<file path="src/rtl/sorter_pkg.sv">
// sorter_pkg: sizing and FSM encoding shared by the merge sorter result path.
package sorter_pkg;
    localparam int W = 32;
    localparam int N_WORDS = 128;
    localparam int CNT_W = 8;
    typedef enum logic [1:0] {IDLE, COLLECT, STREAM, DONE} state_e;
endpackage

</file>
<file path="src/rtl/result_buffer.sv">
// result_buffer: simple dual-port RAM with synchronous write and registered read.
module result_buffer #(
    parameter int W = 32,
    parameter int DEPTH = 128,
    parameter int AW = $clog2(DEPTH)
) (
    input  logic          clk,
    input  logic          rst,
    input  logic          we,
    input  logic [AW-1:0] waddr,
    input  logic [W-1:0]  wdata,
    input  logic          re,
    input  logic [AW-1:0] raddr,
    output logic [W-1:0]  rdata
);
    logic [W-1:0] mem [DEPTH];
    always_ff @(posedge clk) begin
        if (we) mem[waddr] <= wdata;
    end
    // Only the read register is reset; the array itself holds no meaningful state between jobs.
    always_ff @(posedge clk or posedge rst) begin
        if (rst) rdata <= '0;
        else if (re) rdata <= mem[raddr];
    end
endmodule

</file>
<file path="src/rtl/sort_result_collector.sv">
// sort_result_collector: pops one sorted job from the tree root, checks ascending order,
// buffers it and streams it out over valid/ready.
module sort_result_collector #(
    parameter int W = sorter_pkg::W,
    parameter int N_WORDS = sorter_pkg::N_WORDS,
    parameter int CNT_W = sorter_pkg::CNT_W
) (
    input  logic             clk,
    input  logic             rst,
    input  logic             start,
    input  logic [W-1:0]     t_dout,
    input  logic             t_empty,
    output logic             t_deq,
    output logic             rd_valid,
    input  logic             rd_ready,
    output logic [W-1:0]     rd_data,
    output logic             rd_last,
    output logic             busy,
    output logic             done,
    output logic [CNT_W-1:0] word_cnt,
    output logic             order_err,
    output logic [CNT_W-1:0] err_idx
);
    import sorter_pkg::*;
    localparam int AW = $clog2(N_WORDS);
    localparam logic [CNT_W-1:0] N = CNT_W'(N_WORDS);
    state_e state_q, state_d;
    logic [CNT_W-1:0] word_cnt_q, word_cnt_d, err_idx_q, err_idx_d, rd_ptr_q, rd_ptr_d;
    logic [W-1:0] prev_q, prev_d;
    logic order_err_q, order_err_d, done_q, done_d;
    logic rd_valid_q, rd_valid_d, rd_last_q, rd_last_d;
    logic re, fire, bad;
    always_comb begin
        t_deq = state_q == COLLECT && !t_empty && word_cnt_q < N;
        fire = rd_valid_q && rd_ready;
        // Refill the output register when it is empty or being drained this cycle.
        re = state_q == STREAM && (!rd_valid_q || fire) && rd_ptr_q < N;
        bad = word_cnt_q != '0 && t_dout < prev_q && !order_err_q;
        state_d = state_q;
        word_cnt_d = word_cnt_q;
        err_idx_d = err_idx_q;
        rd_ptr_d = rd_ptr_q;
        prev_d = prev_q;
        order_err_d = order_err_q;
        done_d = done_q;
        rd_valid_d = rd_valid_q;
        rd_last_d = rd_last_q;
        if (state_q == IDLE && start) begin
            state_d = COLLECT;
            word_cnt_d = '0;
            done_d = 1'b0;
            order_err_d = 1'b0;
            err_idx_d = '0;
        end
        if (t_deq) begin
            word_cnt_d = word_cnt_q + 1'b1;
            prev_d = t_dout;
            order_err_d = order_err_q | bad;
            err_idx_d = bad ? word_cnt_q : err_idx_q;
            if (word_cnt_q == N - 1'b1) begin
                state_d = STREAM;
                rd_ptr_d = '0;
            end
        end
        if (re) begin
            rd_ptr_d = rd_ptr_q + 1'b1;
            rd_valid_d = 1'b1;
            rd_last_d = rd_ptr_q == N - 1'b1;
        end else if (fire) begin
            rd_valid_d = 1'b0;
            rd_last_d = 1'b0;
        end
        if (fire && rd_last_q) begin
            state_d = DONE;
            done_d = 1'b1;
        end
        if (state_q == DONE) state_d = IDLE;
    end
    always_ff @(posedge clk or posedge rst) begin
        if (rst) begin
            state_q <= IDLE;
            word_cnt_q <= '0;
            err_idx_q <= '0;
            rd_ptr_q <= '0;
            prev_q <= '0;
            order_err_q <= 1'b0;
            done_q <= 1'b0;
            rd_valid_q <= 1'b0;
            rd_last_q <= 1'b0;
        end else begin
            state_q <= state_d;
            word_cnt_q <= word_cnt_d;
            err_idx_q <= err_idx_d;
            rd_ptr_q <= rd_ptr_d;
            prev_q <= prev_d;
            order_err_q <= order_err_d;
            done_q <= done_d;
            rd_valid_q <= rd_valid_d;
            rd_last_q <= rd_last_d;
        end
    end
    result_buffer #(.W(W), .DEPTH(N_WORDS), .AW(AW)) u_buf (
        .clk(clk),
        .rst(rst),
        .we(t_deq),
        .waddr(word_cnt_q[AW-1:0]),
        .wdata(t_dout),
        .re(re),
        .raddr(rd_ptr_q[AW-1:0]),
        .rdata(rd_data)
    );
    assign rd_valid = rd_valid_q;
    assign rd_last = rd_last_q;
    assign busy = state_q != IDLE;
    assign done = done_q;
    assign word_cnt = word_cnt_q;
    assign order_err = order_err_q;
    assign err_idx = err_idx_q;
endmodule

</file>
<file path="config.mk">
export PLATFORM = ihp-sg13g2
export DESIGN_NAME = sort_result_collector
export DESIGN_NICKNAME = d
export VERILOG_FILES = /design/src/rtl/sorter_pkg.sv /design/src/rtl/result_buffer.sv /design/src/rtl/sort_result_collector.sv
export SDC_FILE = /design/constraint.sdc
export NUM_CORES = 2
export LEC_CHECK = 0
export CAP_MARGIN = 40
export CORE_AREA = 20 20 825 828
export DETAILED_ROUTE_END_ITERATION = 7
export DIE_AREA = 0 0 845 848
export DONT_BUFFER_PORTS = 1
export PLACE_DENSITY = 0.76
export SLEW_MARGIN = 40
export SYNTH_ARGS = -nofsm -noshare
export SYNTH_HDL_FRONTEND = slang
export SYNTH_SLANG_ARGS = --single-unit
</file>
<file path="constraint.sdc">
create_clock -name clk -period 2.2 [get_ports clk]
set_input_delay 0.44 -clock clk [delete_from_list [all_inputs] [get_ports clk]]
set_output_delay 0.44 -clock clk [all_outputs]
set_load 0.02 [all_outputs]
</file>
==> impl_metrics.env <==
export IMPL_worst_slew_pin_transition_ps=571
export IMPL_top_usage_layer="Metal2"
export IMPL_dr_pass1_iters=8
export IMPL_synthToLayoutAreaGrowth_pct=19.6
export IMPL_final_fill_count=26900
export IMPL_setup_violations=7
export IMPL_layout_min_cycle_time_ps=2250
export IMPL_power_density_nw_per_um2=453
export IMPL_final_max_slew_violation_count=0
export IMPL_p_leak_nw=16900
export IMPL_worst_setup_hold_path_clk_slew_ps=20
export IMPL_routability_congestion=0.524
export IMPL_number_of_cells_produced_by_synthesis=14000
export IMPL_placed_cells=18900
export IMPL_syn_avg_cell_area_sq_um=25.9
export IMPL_route_vias_total=133000
export IMPL_failed_checks="max-fanout violations, negative setup slack"
export IMPL_wirelength_um=919000
export IMPL_globalRoute_totalOverflow=0
export IMPL_grt_pass1_wl_um=1250000
export IMPL_grt_start_max_net_pins=133
export IMPL_design_area_sq_um=433000
export IMPL_cp_data_required_time_ps=2630
export IMPL_placed_wire_length_estimate_um=662000
export IMPL_die_area_sq_um=717000
export IMPL_grt_use_metal3=0.271
export IMPL_synth_sequential_area_ratio=0.567
export IMPL_place_port_buffers=0
export IMPL_remaining_drc_errors=0
export IMPL_vias_cell=6.64
export IMPL_fin_nets=19800
export IMPL_tap_cells=0
export IMPL_final_critical_path_setup_slack_ps=-52.1
export IMPL_place_area_sq_um=395000
export IMPL_coreArea_sq_um=648000
export IMPL_startpoint_type="register"
export IMPL_multiInputGateArea_sq_um=133000
export IMPL_report_power_total_mw=196
export IMPL_postSynthRegisterBits=4189
export IMPL_drive_above_1_share=0.114
export IMPL_die_height_um=848
export IMPL_clk_root_buffer_cell="sg13g2_buf_16"
export IMPL_boundaryPins=91
export IMPL_timing_hold_violations_final=0
export IMPL_max_freq_mhz=444
export IMPL_timing_slew_headroom=0.772
export IMPL_pre_cts_slack_ps=-1430
export IMPL_wl_per_cell_um=45.9
export IMPL_cts_num_sinks=4189
export IMPL_grt_util_all_layers=0.158
export IMPL_timing_critical_path_mode_cell="sg13g2_buf_8"
export IMPL_synthesis_area_sq_um=362000
export IMPL_area_sequential_sq_um=205000
export IMPL_rsz0062_at_grt="true"
export IMPL_vdd_ir_drop_max_v=0.0313
export IMPL_path_cells="buf_8 -> buf_8 -> buf_2 -> buf_8 -> buf_2 -> buf_4 -> mux4_1 -> o21ai_1 -> a21o_1 -> nand3_1 -> nand4_1 -> buf_4 -> a221oi_1"
export IMPL_final_cells=20000
export IMPL_use_metal2=0.354
export IMPL_fp_row_count=213
export IMPL_tritoncts="done"
export IMPL_insertion_delay_ps=570
export IMPL_outcome="complete, but fails checks"
export IMPL_skew_ps=32.7
export IMPL_critical_path_slowest_cell="sg13g2_nand4_1"
export IMPL_drv_fanout=8
export IMPL_cts_buffer_depth=5
export IMPL_worst_endpoint_arrival_ps=2690
export IMPL_timing_critical_path_fanout_max=8
export IMPL_min_period_over_period=1.02
export IMPL_die_x_um=845
export IMPL_initial_core_util=0.559
export IMPL_worst_hold_path_type="in -> reg"
export IMPL_grt_metal4_usage=0.0100
export IMPL_cap_violations=0
export IMPL_detail_route_iter0_violations=10900
export IMPL_yosysWarnings=1
export IMPL_worst_path_largest_cell_delay_ps=300
export IMPL_number_of_antenna_violations_at_the_first_check_in_global_routing=36
export IMPL_final_antenna_net_count=0
export IMPL_post_synthesis_cell_type_count=41
export IMPL_clock_tree_htree_level_count=7
export IMPL_via_count_of_the_first_global_routing_pass=133000
export IMPL_total_clock_buffers_created_by_cts=721
export IMPL_final_core_util=0.668
export IMPL_worst_setup_path_type="reg -> reg"
export IMPL_endpoint_kind="register"
==> synth_stat cells (all sizes together) <==
cell type / number / area [sq um]
nand2: 623 / 4540
nor3: 80 / 726
xnor2: 3 / 43.5
dfrbpq: 4189 / 205000
nor2: 218 / 1740
xor2: 6 / 87.1
a21oi: 145 / 1320
nand3b: 6 / 76.2
a22oi: 228 / 2470
or4: 3 / 43.5
and3: 5 / 63.5
nor2b: 48 / 435
mux2: 3828 / 69500
tiehi: 1 / 7.26
tielo: 1 / 7.26
nand2b: 546 / 4960
inv: 51 / 296
or3: 18 / 229
and4: 1 / 14.5
a21o: 34 / 432
and2: 40 / 365
nand3: 111 / 1010
nand4: 56 / 610
nor4: 53 / 610
a221oi: 190 / 2760
o21ai: 1011 / 9170
or2: 43 / 392
mux4: 821 / 31300
buf: 1624 / 23600
==> report_power, final <==
group / switching (mW) / total, mW / internal, mW
Sequential: 2.13 / 113 / 111
Clock: 24.4 / 72.9 / 48.5
Combinational: 5.02 / 10.3 / 5.26
Total: 31.5 / 196 / 165
==> metal layers <==
| metal | wire [um] | part of all wire | up-vias |
|---|---|---|---|
| Metal1 | - | - | 62600 |
| Metal2 | 424000 | 0.46 | 64200 |
| Metal4 | 56600 | 0.062 | 397 |
| Metal5 | 10500 | 0.011 | - |
| Metal3 | 427000 | 0.47 | 5702 |
==> critical path: cells and delay by family, from the launching register on <==
kind	cells	cell delay (ps)
muxes	1	130
AOI/OAI and AO/OA	3	390
DFF	1	200
and+or+nand+nor	2	400
buffers and inverters	7	1010
==> sequential cells by signal, indices dropped and copies added (netlist names), 2 cells and up <==
name and count:
word_cnt 8, err_idx 7, state_q 2, rd_ptr_q 8, u_buf.rdata 32, u_buf.mem 4096
prev_q 32
==> cell usage in the layout, fill, tap and decap left out, drive strengths merged, types with 145 or more instances in the layout <==
master,n
tiehi,4096
mux4,821
o21ai,1011
antennanp,256
a221oi,190
nand2,623
dfrbpq,4189
a21oi,145
nand2b,546
buf,3236
mux2,3828
nor2,218
a22oi,228
==> timing repair <==
item,4_1_cts,5_1_grt
endpoints found under the setup margin,41,311
pin swaps,16,68
gates resized for setup,55,178
setup buffers,4,17
endpoints found under the hold margin,337,8
hold buffers,45,9
==> final cells by class <==
type                            count  area share
Antenna cell                      256     0.00322
Tie cell                         4097      0.0687
Clock buffer                      734      0.0769
Sequential cell                  4189       0.474
Multi-Input combinational cell   8117       0.308
Timing Repair Buffer             2556      0.0689
Inverter                           51    0.000692
==> stage by stage <==
stage	hold WS, ps	TNS [ps]
finish	54.5	-126
floorplan	262	0
global placement	271	-13100
global route	-18.3	-1720
detailed placement	275	-28060
CTS	1.84	-41.9
==> cells by family after synthesis <==
logic type	synth area share
compound gates	0.0446
xor+xnor	0.000361
buf+inv	0.0661
flops	0.567
mux	0.278
other cells	0.0000401
simple gates	0.0437
==> final timing paths <==
| path | from | to | slack, ps | cells after the start |
|---|---|---|---|---|
| max | rd_ptr_q[1] | u_buf.rdata[0] | -50 | 13 |
| min | t_dout[17] | u_buf.mem[8][17] | 50 | 1 |
| max reg2reg | rd_ptr_q[1] | u_buf.rdata[0] | -50 | 13 |
| min reg2reg | u_buf.mem[28][3] | u_buf.mem[28][3] | 280 | 2 |
| max in group asynchronous | rst | u_buf.rdata[30] | 1300 | 3 |
| min in group asynchronous | rst | prev_q[13] | 230 | 1 |
Note: power is estimated with default switching activity, not from simulation.
